**config.mk**
```make
export PLATFORM = ihp-sg13g2
export DESIGN_NAME = regfile_alu_seq
export DESIGN_NICKNAME = d
export VERILOG_FILES = /design/src/rtl/regfile_alu_pkg.sv /design/src/rtl/regfile_alu_core.sv /design/src/rtl/regfile_alu_seq.sv
export SDC_FILE = /design/constraint.sdc
export NUM_CORES = 1
export LEC_CHECK = 0
export BUFFER_PORTS_ARGS = -buffer_cell sg13g2_buf_2
export CAP_MARGIN = 20
export CELL_PAD_IN_SITES_DETAIL_PLACEMENT = 1
export CELL_PAD_IN_SITES_GLOBAL_PLACEMENT = 2
export CORE_MARGIN = 20
export CORE_UTILIZATION = 34
export DETAILED_ROUTE_END_ITERATION = 12
export PLACE_DENSITY_LB_ADDON = 0.15
export SLEW_MARGIN = 10
export SYNTH_ARGS = -nofsm -noshare
export SYNTH_HDL_FRONTEND = slang
export SYNTH_SLANG_ARGS = --single-unit
```
**constraint.sdc**
```tcl
create_clock -name clk -period 1.71 [get_ports clk]
set_clock_uncertainty 0.15 [all_clocks]
set_input_delay 0.342 -clock clk [delete_from_list [all_inputs] [get_ports clk]]
set_output_delay 0.342 -clock clk [all_outputs]
set_load 0.03 [all_outputs]
```
**src/rtl/regfile_alu_pkg.sv**
```systemverilog
// Shared types and default sizes for the register-file ALU sequencer.
package regfile_alu_pkg;

    localparam int DEF_N = 5;
    localparam int DEF_W = 8;

    typedef enum logic [2:0] {
        OP_ADD = 3'b000,
        OP_SUB = 3'b001,
        OP_AND = 3'b010,
        OP_OR  = 3'b011,
        OP_XOR = 3'b100,
        OP_SLL = 3'b101,
        OP_SRL = 3'b110,
        OP_LDI = 3'b111
    } opcode_t;

    typedef enum logic [1:0] {
        ST_IDLE = 2'b00,
        ST_READ = 2'b01,
        ST_EXEC = 2'b10,
        ST_WB   = 2'b11
    } state_t;

endpackage

```
**src/rtl/regfile_alu_core.sv**
```systemverilog
// Combinational ALU: computes result, zero and carry/borrow for one opcode.
module regfile_alu_core
    import regfile_alu_pkg::*;
#(
    parameter int W = DEF_W
) (
    input  opcode_t        op,
    input  logic [W-1:0]   a,
    input  logic [W-1:0]   b,
    input  logic [W-1:0]   imm,
    output logic [W-1:0]   y,
    output logic           zero,
    output logic           carry
);

    // Only the low log2(W) bits of b select the shift distance.
    localparam int SW = (W > 1) ? $clog2(W) : 1;

    logic [W:0]    sum;
    logic [W:0]    diff;
    logic [SW-1:0] shamt;

    assign sum   = {1'b0, a} + {1'b0, b};
    assign diff  = {1'b0, a} - {1'b0, b};
    assign shamt = b[SW-1:0];

    always_comb begin
        y     = '0;
        carry = 1'b0;
        case (op)
            OP_ADD: begin
                y     = sum[W-1:0];
                carry = sum[W];
            end
            OP_SUB: begin
                y     = diff[W-1:0];
                carry = diff[W];
            end
            OP_AND:  y = a & b;
            OP_OR:   y = a | b;
            OP_XOR:  y = a ^ b;
            OP_SLL:  y = a << shamt;
            OP_SRL:  y = a >> shamt;
            OP_LDI:  y = imm;
            default: y = '0;
        endcase
    end

    assign zero = (y == '0);

endmodule

```
**src/rtl/regfile_alu_seq.sv**
```systemverilog
// Four-state sequencer: accept instruction, read operands, execute, write back.
module regfile_alu_seq
    import regfile_alu_pkg::*;
#(
    parameter int N = DEF_N,
    parameter int W = DEF_W
) (
    input  logic         clk,
    input  logic         rst,
    input  logic         instr_valid,
    output logic         instr_ready,
    input  logic [2:0]   op,
    input  logic [N-1:0] rs1_sel,
    input  logic [N-1:0] rs2_sel,
    input  logic [N-1:0] rd_sel,
    input  logic [W-1:0] imm,
    output logic [N-1:0] addr_rs1,
    output logic [N-1:0] addr_rs2,
    input  logic [W-1:0] rs1,
    input  logic [W-1:0] rs2,
    output logic [N-1:0] addr_rd,
    output logic [W-1:0] data_in,
    output logic         we,
    output logic         done,
    output logic [W-1:0] result,
    output logic         zero,
    output logic         carry
);

    state_t         state;
    state_t         next_state;
    opcode_t        op_q;
    logic [N-1:0]   rs1_sel_q;
    logic [N-1:0]   rs2_sel_q;
    logic [N-1:0]   rd_sel_q;
    logic [W-1:0]   imm_q;
    logic [W-1:0]   a_q;
    logic [W-1:0]   b_q;
    logic [W-1:0]   alu_y;
    logic           alu_zero;
    logic           alu_carry;
    logic           accept;

    assign accept = instr_valid && instr_ready;

    always_ff @(posedge clk or negedge rst) begin
        if (!rst) begin
            state <= ST_IDLE;
        end else begin
            state <= next_state;
        end
    end

    always_ff @(posedge clk or negedge rst) begin
        if (!rst) begin
            op_q      <= OP_ADD;
            rs1_sel_q <= '0;
            rs2_sel_q <= '0;
            rd_sel_q  <= '0;
            imm_q     <= '0;
        end else if (accept) begin
            op_q      <= opcode_t'(op);
            rs1_sel_q <= rs1_sel;
            rs2_sel_q <= rs2_sel;
            rd_sel_q  <= rd_sel;
            imm_q     <= imm;
        end
    end

    // Register-file read data is combinational, so it is sampled at the end of READ.
    always_ff @(posedge clk or negedge rst) begin
        if (!rst) begin
            a_q <= '0;
            b_q <= '0;
        end else if (state == ST_READ) begin
            a_q <= rs1;
            b_q <= rs2;
        end
    end

    always_ff @(posedge clk or negedge rst) begin
        if (!rst) begin
            result <= '0;
            zero   <= 1'b0;
            carry  <= 1'b0;
        end else if (state == ST_EXEC) begin
            result <= alu_y;
            zero   <= alu_zero;
            carry  <= alu_carry;
        end
    end

    regfile_alu_core #(
        .W(W)
    ) u_core (
        .op    (op_q),
        .a     (a_q),
        .b     (b_q),
        .imm   (imm_q),
        .y     (alu_y),
        .zero  (alu_zero),
        .carry (alu_carry)
    );

    always_comb begin
        next_state  = state;
        instr_ready = 1'b0;
        addr_rs1    = '0;
        addr_rs2    = '0;
        addr_rd     = '0;
        data_in     = '0;
        we          = 1'b0;
        done        = 1'b0;
        case (state)
            ST_IDLE: begin
                instr_ready = 1'b1;
                if (instr_valid) begin
                    next_state = ST_READ;
                end
            end
            ST_READ: begin
                addr_rs1   = rs1_sel_q;
                addr_rs2   = rs2_sel_q;
                next_state = ST_EXEC;
            end
            ST_EXEC: begin
                next_state = ST_WB;
            end
            ST_WB: begin
                // Register 0 is hardwired, so its write is dropped but completion still signals.
                addr_rd    = rd_sel_q;
                data_in    = result;
                we         = (rd_sel_q != '0);
                done       = 1'b1;
                next_state = ST_IDLE;
            end
            default: next_state = ST_IDLE;
        endcase
    end

endmodule

```
==> impl_metrics.py, run 1 <==
metrics = {
    "sta": {
        "period_needed_ns": 1.84,
        "drv_fanout": 0,
        "final.period_utilization": 1.08,
        "slew_violations": 0,
        "setup_viol": 4,
        "setup_tns_ns": -0.361,
        "max_slew.worst_pin.slew_ns": 0.241,
        "rsz0062_at_grt": "yes",
        "slew_headroom": 0.904,
        "max_freq_mhz": 544,
        "hold_violations": 0,
        "setup_slack_ns": -0.129,
    },
    "power": {
        "p_comb_frac": 0.607,
        "clkPwrFrac": 0.077,
        "swShare": 0.386,
        "p_leak_uw": 0.715,
        "power_density_nw_per_um2": 1000,
        "p_sw_uw": 3610,
        "cellInternalPower_uw": 5740,
        "peakVddDrop_mv": 14.0,
        "pwr-share-seq": 0.316,
    },
    "layout": {
        "design_area_sq_um": 9340,
        "multi_input_area_sq_um": 4100,
        "final_common_cell": "buf_1",
        "fillers": 1567,
        "nets": 746,
        "final_cell_mix": "buf_1 (148), buf_2 (98), mux2_1 (58), o21ai_1 (55), dfrbpq_1 (49)",
        "antennaDiodeCount": 0,
        "syn2layout_area_growth_pct": 26.5,
        "drive_gt1_frac": 0.205,
        "regArea_sq_um": 2650,
    },
    "setup_path": {
        "critical_path_class": "reg2reg",
        "crit_family": "compound AO/OA/AOI/OAI gates",
        "rrSetupSlack_ns": -0.13,
        "critPathMaxFanout": 7,
        "rr_startpoint": "b_q[0]",
        "required_ns": 1.61,
        "cp_common_cell": "a221oi_1",
        "slowest_stage": "a221oi_1",
        "worstSetupStartpointType": "register",
        "path_cells": "buf_1 -> nand2b_2 -> a221oi_1 -> a221oi_1 -> buf_2 -> nor2_2 -> mux2_1 -> a221oi_1 -> nand4_1 -> o21ai_1",
        "r2r_end": "zero",
        "rr_worst_depth": 10,
        "critPathMaxStageDelay_ns": 0.23,
        "end_kind": "register",
        "arrival_ns": 1.74,
        "setup.worst_path.start": "b_q[0]",
        "critical_path_buf_inv_count": 2,
    },
    "cts": {
        "cts_tree": "done",
        "cts_buffers": 9,
        "clockBufferDepth": 2,
        "clk_latency_ns": 0.18,
        "cts_max_level": 3,
        "path_clk_slew_ns": 0.03,
        "clock-sinks": 54,
        "ctsRootBufferMaster": "buf_8",
    },
    "yosys": {
        "synth.distinct_cells": 34,
        "syn-cell-area_sq_um": 7390,
        "syn-num-nets": 523,
        "ys.flop_type": "dfrbpq_1",
        "ys_warn_count": 1,
        "syn-instance-count": 478,
        "synth_seq_area_share": 0.358,
        "ys_ff_latch": 54,
        "synth.avg_cell_area_sq_um": 15.5,
    },
    "global_route": {
        "grt_pass1_wl_um": 30800,
        "grt_pass1_vias": 4416,
        "grt_max_degree": 9,
        "gr-usage-all-layers": 0.0758,
        "antenna_found_initial": 0,
        "overflow": 0,
    },
    "worst_hold_path": {
        "hold_class": "reg2reg",
        "holdPathEnd": "state[0]",
        "hold_start": "state[0]",
        "hold_depth": 1,
    },
    "place": {
        "pre_cts_ws_ns": -0.266,
        "portBuffers": 80,
        "hpwl_um": 16500,
        "placed_area_sq_um": 8880,
        "gp_congestion": 0.529,
    },
    "drt": {
        "drc": 0,
        "first_pass_iters": 4,
        "drtIter0Drc": 229,
        "via_per_inst": 5.83,
        "antenna_left": 0,
        "vias": 4084,
        "wl_per_cell_um": 28.5,
        "wl_um": 20000,
    },
    "floorplan": {
        "initial_core_util": 0.350,
        "ioPinCount": 81,
        "tap_cells": 0,
        "die_area_sq_um": 35100,
        "die_w_um": 187,
        "core_sq_um": 21100,
        "num_rows": 38,
        "die_y_um": 187,
    },
    "outcome": {
        "status": "finished, violations left",
        "violations": "setup timing",
    },
    "flow_run": {
        "cap_violations": 0,
    },
}
worst max path at each step:
stage	cells after the start	slack, ns	endpoint
6_report	10	-0.13	zero
3_5_place_dp	11	-0.27	zero
3_3_place_gp	11	-0.23	zero
5_1_grt	10	-0.29	zero
2_1_floorplan	10	0.06	zero
4_1_cts	11	-0.11	zero
power by group through the flow:
stage	Clock, uW	Combinational (uW)	Sequential (uW)
6_report	722	5680	2950
5_1_grt	787	6200	3030
4_1_cts	739	5560	2960
3_5_place_dp	0	5380	2970
3_3_place_gp	0	5290	2950
2_1_floorplan	0	3630	2850
Yosys cell counts, types with 6 or more instances:
master | count | area (sq um)
a21oi_1 | 20 | 181
a221oi_1 | 17 | 247
a22oi_1 | 7 | 75.9
and2_1 | 40 | 363
buf_1 | 22 | 160
buf_2 | 11 | 99.8
buf_4 | 8 | 116
buf_8 | 6 | 142
dfrbpq_1 | 54 | 2650
inv_1 | 10 | 54.4
mux2_1 | 58 | 1050
nand2_1 | 38 | 276
nand2b_1 | 15 | 136
nand3_1 | 19 | 172
nor2_1 | 19 | 138
nor2b_1 | 15 | 136
nor3_1 | 11 | 99.8
o21ai_1 | 55 | 499
or2_1 | 8 | 72.6
xnor2_1 | 9 | 131
state kept, by name, summed over array words and instances, names as in the netlist:
name / flops
b_q: 8
rd_sel_q: 5
state: 2
result: 8
rs2_sel_q: 5
a_q: 8
imm_q: 8
carry: 1
zero: 1
rs1_sel_q: 5
op_q: 3
cell type report:
cell class                 instances  share of cell area
multi-input combinational        363               0.439
sequential                        54               0.284
timing repair buffer             261               0.245
clock buffer                       9              0.0227
inverter                          12             0.00738
clock inverter                     2             0.00117
worst reg2reg max path, stage delays in order, from the launching register on:
cell and delay (ns):
dfrbpq_2 0.22, buf_1 0.09, nand2b_2 0.06, a221oi_1 0.21, a221oi_1 0.10, buf_2 0.12
nor2_2 0.09, mux2_1 0.19, a221oi_1 0.23, nand4_1 0.14, o21ai_1 0.10
kinds of logic (layout without fill, tap and decap cells):
logic type	count (synthesis)	after routing	share of synthesized area
AOI/OAI and AO/OA	104	104	0.145
muxes	61	61	0.158
and+or+nand+nor	187	187	0.226
DFF	54	54	0.358
xor gates and xnor gates	11	11	0.0216
buffers and inverters	61	284	0.0916
what timing repair did:
item                                    4_1_cts  5_1_grt
pin swaps                                    13       14
gates resized for setup                      17       11
hold endpoints to repair                      0        0
hold buffers                                  0        0
setup buffers                                11       11
endpoints found under the setup margin        6       12
metrics by stage:
stage	utilization	std cells	total power [uW]	hold slack, ns
finish	0.443	701	9350	0.148
global route	0.443	701	10000	0.145
CTS	0.437	693	9260	0.142
detailed placement	0.421	674	8350	0.132
global placement	0.421	674	8230	0.132
floorplan	-	478	6480	0.112
metal layers:
layer | track usage | wire (um)
Metal3 | 0.114 | 8170
Metal2 | 0.199 | 11600
Metal5 | 0 | 0
Metal4 | 0 | 227
(Power assumes the default switching activity.)
==> run 2: changes to the inputs <==
--- a/config.mk
+++ b/config.mk
@@ -7,7 +7,7 @@
 export LEC_CHECK = 0
 export BUFFER_PORTS_ARGS = -buffer_cell sg13g2_buf_2
 export CAP_MARGIN = 20
-export CELL_PAD_IN_SITES_DETAIL_PLACEMENT = 1
+export CELL_PAD_IN_SITES_DETAIL_PLACEMENT = 2
 export CELL_PAD_IN_SITES_GLOBAL_PLACEMENT = 2
 export CORE_MARGIN = 20
 export CORE_UTILIZATION = 34
==> run 2 against run 1 <==
  * The run still ends with setup timing unresolved
  * Wire length up 7.7%
  * Highest routed layer unchanged
  * Register-to-register slack worse by 0.03 ns
  * Critical path type unchanged
  * Final area is 0.37% lower
  * Worst hold slack gained 0.0043 ns
  * Power rose by 0.64%
  * Sequential share of layout area is 0.11 points higher
  * Final cell count increased by 0.14%
==> impl_metrics.py, run 2 (synthesis results as in run 1) <==
metrics = {
    "setup_path": {
        "cp-endpoint": "zero",
        "slowest_stage": "dfrbpq_2",
        "end_kind": "register",
        "path_cells": "buf_8 -> buf_1 -> mux2_1 -> buf_1 -> mux4_1 -> nand2_1 -> nand4_1 -> a21o_1 -> a221oi_1 -> nand4_1 -> o21ai_1",
        "critPathMaxFanout": 8,
        "worstSetupStartpointType": "register",
        "rrSetupSlack_ns": -0.16,
        "critPathMaxStageDelay_ns": 0.22,
        "critical_path_class": "reg2reg",
        "critical_path_buf_inv_count": 3,
        "r2r_end": "zero",
        "crit_family": "compound AO/OA/AOI/OAI gates",
        "setup.worst_path.start": "b_q[0]",
        "cp.depth": 11,
        "rr_worst_depth": 11,
        "required_ns": 1.61,
        "rr_startpoint": "b_q[0]",
        "arrival_ns": 1.77,
    },
    "sta": {
        "slew_violations": 0,
        "setup_slack_ns": -0.162,
        "final.period_utilization": 1.09,
        "period_needed_ns": 1.87,
        "rsz0062_at_grt": "yes",
        "slew_headroom": 0.902,
        "max_slew.worst_pin.slew_ns": 0.245,
        "hold_violations": 0,
        "max_freq_mhz": 534,
        "setup_viol": 6,
        "drv_fanout": 0,
    },
    "cts": {
        "clock-sinks": 54,
        "holdBufCountCts": 0,
        "cts_tree": "done",
        "ctsRootBufferMaster": "buf_8",
        "path_clk_slew_ns": 0.03,
        "cts_max_level": 3,
        "clk_latency_ns": 0.18,
        "cts_buffers": 9,
        "clockBufferDepth": 2,
    },
    "layout": {
        "antennaDiodeCount": 0,
        "syn2layout_area_growth_pct": 26.0,
        "final_common_cell": "buf_1",
        "regArea_sq_um": 2650,
        "fillers": 1473,
        "stdcell_count": 702,
        "fin_util": 0.441,
        "multi_input_area_sq_um": 4110,
        "drive_gt1_frac": 0.199,
        "nets": 747,
        "final_cell_mix": "buf_1 (152), buf_2 (97), mux2_1 (58), o21ai_1 (55), dfrbpq_1 (49)",
    },
    "global_route": {
        "grt_pass1_vias": 4666,
        "grt_pass1_wl_um": 33500,
        "gr-usage-all-layers": 0.0825,
        "overflow": 0,
        "grt_max_degree": 9,
        "antenna_found_initial": 0,
    },
    "drt": {
        "wl_metal3_um": 8530,
        "drt-metal2-wl_um": 12400,
        "antenna_left": 0,
        "metal4_length_um": 571,
        "drtIter0Drc": 215,
        "wl_per_cell_um": 30.6,
        "wl_um": 21500,
        "via_per_inst": 6.01,
        "drc": 0,
        "vias": 4216,
        "first_pass_iters": 4,
    },
    "place": {
        "hpwl_um": 17500,
        "portBuffers": 80,
        "gp_congestion": 0.529,
        "dp.cells": 674,
    },
    "floorplan": {
        "core_sq_um": 21100,
        "ioPinCount": 81,
        "num_rows": 38,
        "die_area_sq_um": 35100,
        "die_y_um": 187,
        "initial_core_util": 0.350,
        "die_w_um": 187,
        "tap_cells": 0,
    },
    "power": {
        "p_total_uw": 9410,
        "p_leak_uw": 0.766,
        "power_density_nw_per_um2": 1010,
        "peakVddDrop_mv": 13.6,
    },
    "worst_hold_path": {
        "hold_class": "reg2reg",
    },
    "outcome": {
        "status": "finished, violations left",
        "violations": "setup timing",
    },
    "flow_run": {
        "cap_violations": 0,
    },
}
[run 2: cell types whose count changed in the layout (fill, tap and decap cells not counted), sizes merged]
cell	change
buf	+1
[run 2: per-stage QoR]
stage	worst slack, ns	hold WS, ns	cell area, sq um	setup TNS [ns]
3_5_place_dp	-0.292	0.135	8880	-1.01
3_3_place_gp	-0.225	0.132	8880	-0.719
2_1_floorplan	0.0570	0.112	7390	0
6_report	-0.162	0.152	9310	-0.497
4_1_cts	-0.105	0.154	9260	-0.301
5_1_grt	-0.300	0.155	9310	-1.45
[run 2: worst min-delay path, cell delays in order, from the launching register on]
cell,delay (ns)
dfrbpq_1,0.19
nand2_1,0.04
o21ai_1,0.04
[run 2: worst min-delay path by stage]
stage	startpoint	end	slack, ns	cells after the start
after global routing	rs2[6]	b_q[6]	0.16	3
after CTS	state[0]	state[0]	0.15	1
after global placement	state[0]	state[0]	0.13	1
final	result[4]	result[4]	0.15	2
after floorplan	state[0]	state[0]	0.11	1
after detailed placement	state[0]	state[0]	0.13	1
[run 2: report_power, final]
group          switching [uW]  internal, uW  total [uW]
logic                    3030          2700        5730
registers                 369          2590        2960
clock network             329           391         721
total                    3730          5680        9410
[run 2: per-layer routing]
metal / GRT usage / up-vias / part of all wire
Metal4: 0.00164 / 0 / 0.027
Metal5: 0 / - / 0
Metal2: 0.224 / 1987 / 0.58
Metal1: - / 2169 / -
Metal3: 0.117 / 60 / 0.40
[run 2: layout make-up]
cell class	count	share of cell area
inverter	12	0.00741
timing repair buffer	262	0.242
multi-input combinational	363	0.441
clock inverter	2	0.00117
sequential	54	0.285
clock buffer	9	0.0228
[run 2: repair_timing]
action	CTS	global route
pin swaps	22	11
setup buffers	16	7
resized for setup	17	6
endpoints found under the setup margin	6	15
==> run 3: changes to the inputs <==
--- a/config.mk
+++ b/config.mk
@@ -5,13 +5,15 @@
 export SDC_FILE = /design/constraint.sdc
 export NUM_CORES = 1
 export LEC_CHECK = 0
+export ABC_AREA = 1
 export BUFFER_PORTS_ARGS = -buffer_cell sg13g2_buf_2
 export CAP_MARGIN = 20
 export CELL_PAD_IN_SITES_DETAIL_PLACEMENT = 2
 export CELL_PAD_IN_SITES_GLOBAL_PLACEMENT = 2
 export CORE_MARGIN = 20
-export CORE_UTILIZATION = 34
+export CORE_UTILIZATION = 31
 export DETAILED_ROUTE_END_ITERATION = 12
+export GPL_TIMING_DRIVEN = 0
 export PLACE_DENSITY_LB_ADDON = 0.15
 export SLEW_MARGIN = 10
 export SYNTH_ARGS = -nofsm -noshare
==> run 3 against run 2 <==
  * The flow still finishes with violations (setup timing)
  * Worst hold slack worse by 0.00069 ns
  * Sequential power shrank 4%
  * Power decreased by 14%
  * Clock-buffer cell count did not move
==> impl_metrics.py, run 3 <==
metrics = {
    "place": {
        "hpwl_um": 15400,
        "portBuffers": 80,
        "gp_congestion": 0.510,
        "dp.cells": 571,
        "placed_area_sq_um": 7340,
    },
    "cts": {
        "cts_max_level": 3,
        "clockBufferDepth": 2,
        "path_clk_slew_ns": 0.04,
        "cts_buffers": 9,
        "holdBufCountCts": 0,
        "cts_tree": "done",
        "clk_latency_ns": 0.18,
        "clock-sinks": 54,
        "ctsRootBufferMaster": "buf_8",
    },
    "drt": {
        "wl_metal3_um": 8710,
        "metal4_length_um": 233,
        "wl_per_cell_um": 31.1,
        "first_pass_iters": 4,
        "drtIter0Drc": 185,
        "wl_um": 19400,
        "via_per_inst": 5.83,
        "antenna_left": 0,
        "drc": 0,
        "vias": 3631,
        "drt-metal2-wl_um": 10400,
    },
    "yosys": {
        "netlist_top_cells_area": "dfrbpq_1 (41%), nand2_1 (7.6%), mux2_1 (7.3%), a21oi_1 (6.6%), nor2_1 (6.5%)",
        "ys.flop_type": "dfrbpq_1",
        "synthTopCellsByCount": "nand2_1 (67), nor2_1 (58), dfrbpq_1 (54)",
        "yosysTopAreaCellShare": 0.411,
        "synth_seq_area_share": 0.411,
        "syn-instance-count": 466,
        "synth.distinct_cells": 32,
        "yosysMostFrequentCell": "nand2_1",
        "syn-cell-area_sq_um": 6440,
        "synth.avg_cell_area_sq_um": 13.8,
        "synth_top_area_cell": "dfrbpq_1",
        "ys_warn_count": 1,
        "syn-num-nets": 511,
        "ys_ff_latch": 54,
    },
    "layout": {
        "stdcell_count": 623,
        "fillers": 1414,
        "syn2layout_area_growth_pct": 26.4,
        "antennaDiodeCount": 0,
        "fin_util": 0.405,
        "design_area_sq_um": 8140,
        "final_common_cell": "buf_2",
        "nets": 668,
        "final_cell_mix": "buf_2 (88), buf_1 (65), nand2_1 (58), inv_1 (52), nor2_1 (51)",
        "drive_gt1_frac": 0.268,
    },
    "floorplan": {
        "die_y_um": 184,
        "ioPinCount": 81,
        "num_rows": 37,
        "initial_core_util": 0.321,
        "die_area_sq_um": 33900,
        "die_w_um": 184,
        "core_sq_um": 20100,
        "tap_cells": 0,
    },
    "setup_path": {
        "critical_path_class": "reg2reg",
        "required_ns": 1.63,
        "rrSetupSlack_ns": -0.09,
        "end_kind": "register",
        "rr_startpoint": "b_q[0]",
        "arrival_ns": 1.72,
        "r2r_end": "zero",
        "rr_worst_depth": 18,
        "worstSetupStartpointType": "register",
        "critPathMaxFanout": 7,
    },
    "sta": {
        "max_freq_mhz": 557,
        "period_needed_ns": 1.80,
        "rsz0062_at_grt": "yes",
        "slew_headroom": 0.853,
        "setup_tns_ns": -0.0852,
        "final.period_utilization": 1.05,
        "hold_violations": 0,
        "max_slew.worst_pin.slew_ns": 0.368,
        "drv_fanout": 0,
        "slew_violations": 0,
        "setup_slack_ns": -0.0852,
        "setup_viol": 1,
        "timing.hold.ws_ns": 0.151,
    },
    "global_route": {
        "grt_pass1_wl_um": 28900,
        "grt_max_degree": 9,
        "grt_pass1_vias": 4025,
        "overflow": 0,
        "antenna_found_initial": 0,
        "gr-usage-all-layers": 0.0770,
    },
    "worst_hold_path": {
        "hold_class": "reg2reg",
        "hold_start": "carry",
        "holdPathEnd": "carry",
        "hold_depth": 2,
    },
    "power": {
        "peakVddDrop_mv": 14.3,
        "p_leak_uw": 0.773,
        "power_density_nw_per_um2": 995,
    },
    "flow_run": {
        "cap_violations": 0,
    },
    "outcome": {
        "status": "finished, violations left",
        "violations": "setup timing",
    },
}
==> run 3: area by class of cell <==
cell class	count	area, sq um	area share
buffer	21	259	0.0319
clock buffer	9	212	0.0261
clock inverter	2	10.9	0.00134
inverter	55	319	0.0392
multi-input combinational	335	3330	0.409
sequential	54	2650	0.326
timing repair buffer	147	1360	0.167
==> run 3: per-layer routing <==
layer	vias to the layer above	global-route usage	part of all wire
Metal5	-	0	0
Metal3	32	0.125	0.45
Metal2	1721	0.189	0.54
Metal1	1878	-	-
Metal4	0	0.00174	0.012
==> run 3: report_power, final <==
part           total [uW]  switching, uW  internal, uW
clock network         746            352           393
logic                4510           2660          1850
registers            2840            266          2570
total                8100           3280          4810
==> run 3: worst max-delay path, cell delays in order (launching register included) <==
cell and delay, ns:
dfrbpq_2 0.19, buf_8 0.07, buf_16 0.07, inv_8 0.02
buf_16 0.07, buf_16 0.07, buf_1 0.08, nand2_2 0.05
nand3_1 0.09, and3_1 0.12, nor4_2 0.17, nand3_1 0.13
nor2_1 0.08, nand2_1 0.06, nor2_1 0.06, nand2_1 0.07
nor2_2 0.06, nand2_2 0.05, nand2_2 0.03
==> run 3: worst max-delay path by stage <==
stage	from	endpoint	slack [ns]	cells after the start
floorplan	b_q[1]	zero	0.21	14
global placement	b_q[0]	zero	-0.17	15
detailed placement	b_q[0]	zero	-0.53	17
CTS	b_q[0]	zero	-0.13	18
global route	b_q[0]	zero	-0.22	18
finish	b_q[0]	zero	-0.09	18
==> run 3: repair_timing <==
action | 4_1_cts | 5_1_grt
setup endpoints to repair | 20 | 21
pin swaps | 18 | 26
setup buffers | 31 | 14
resized for setup | 38 | 21
hold endpoints to repair | 0 | 0
==> run 3: stage by stage <==
stage | worst slack (ns) | power, uW
2_1_floorplan | 0.209 | 5450
3_3_place_gp | -0.171 | 6530
3_5_place_dp | -0.525 | 6740
4_1_cts | -0.132 | 7910
5_1_grt | -0.224 | 8650
6_report | -0.0852 | 8100
==> run 3: logic make-up after synthesis <==
family,after synthesis,synth area share
flip-flops,54,0.411
AND/OR/NAND/NOR,228,0.300
multiplexers,26,0.0733
buffers and inverters,77,0.0905
XOR/XNOR,6,0.0135
AO/OA/AOI/OAI,75,0.111
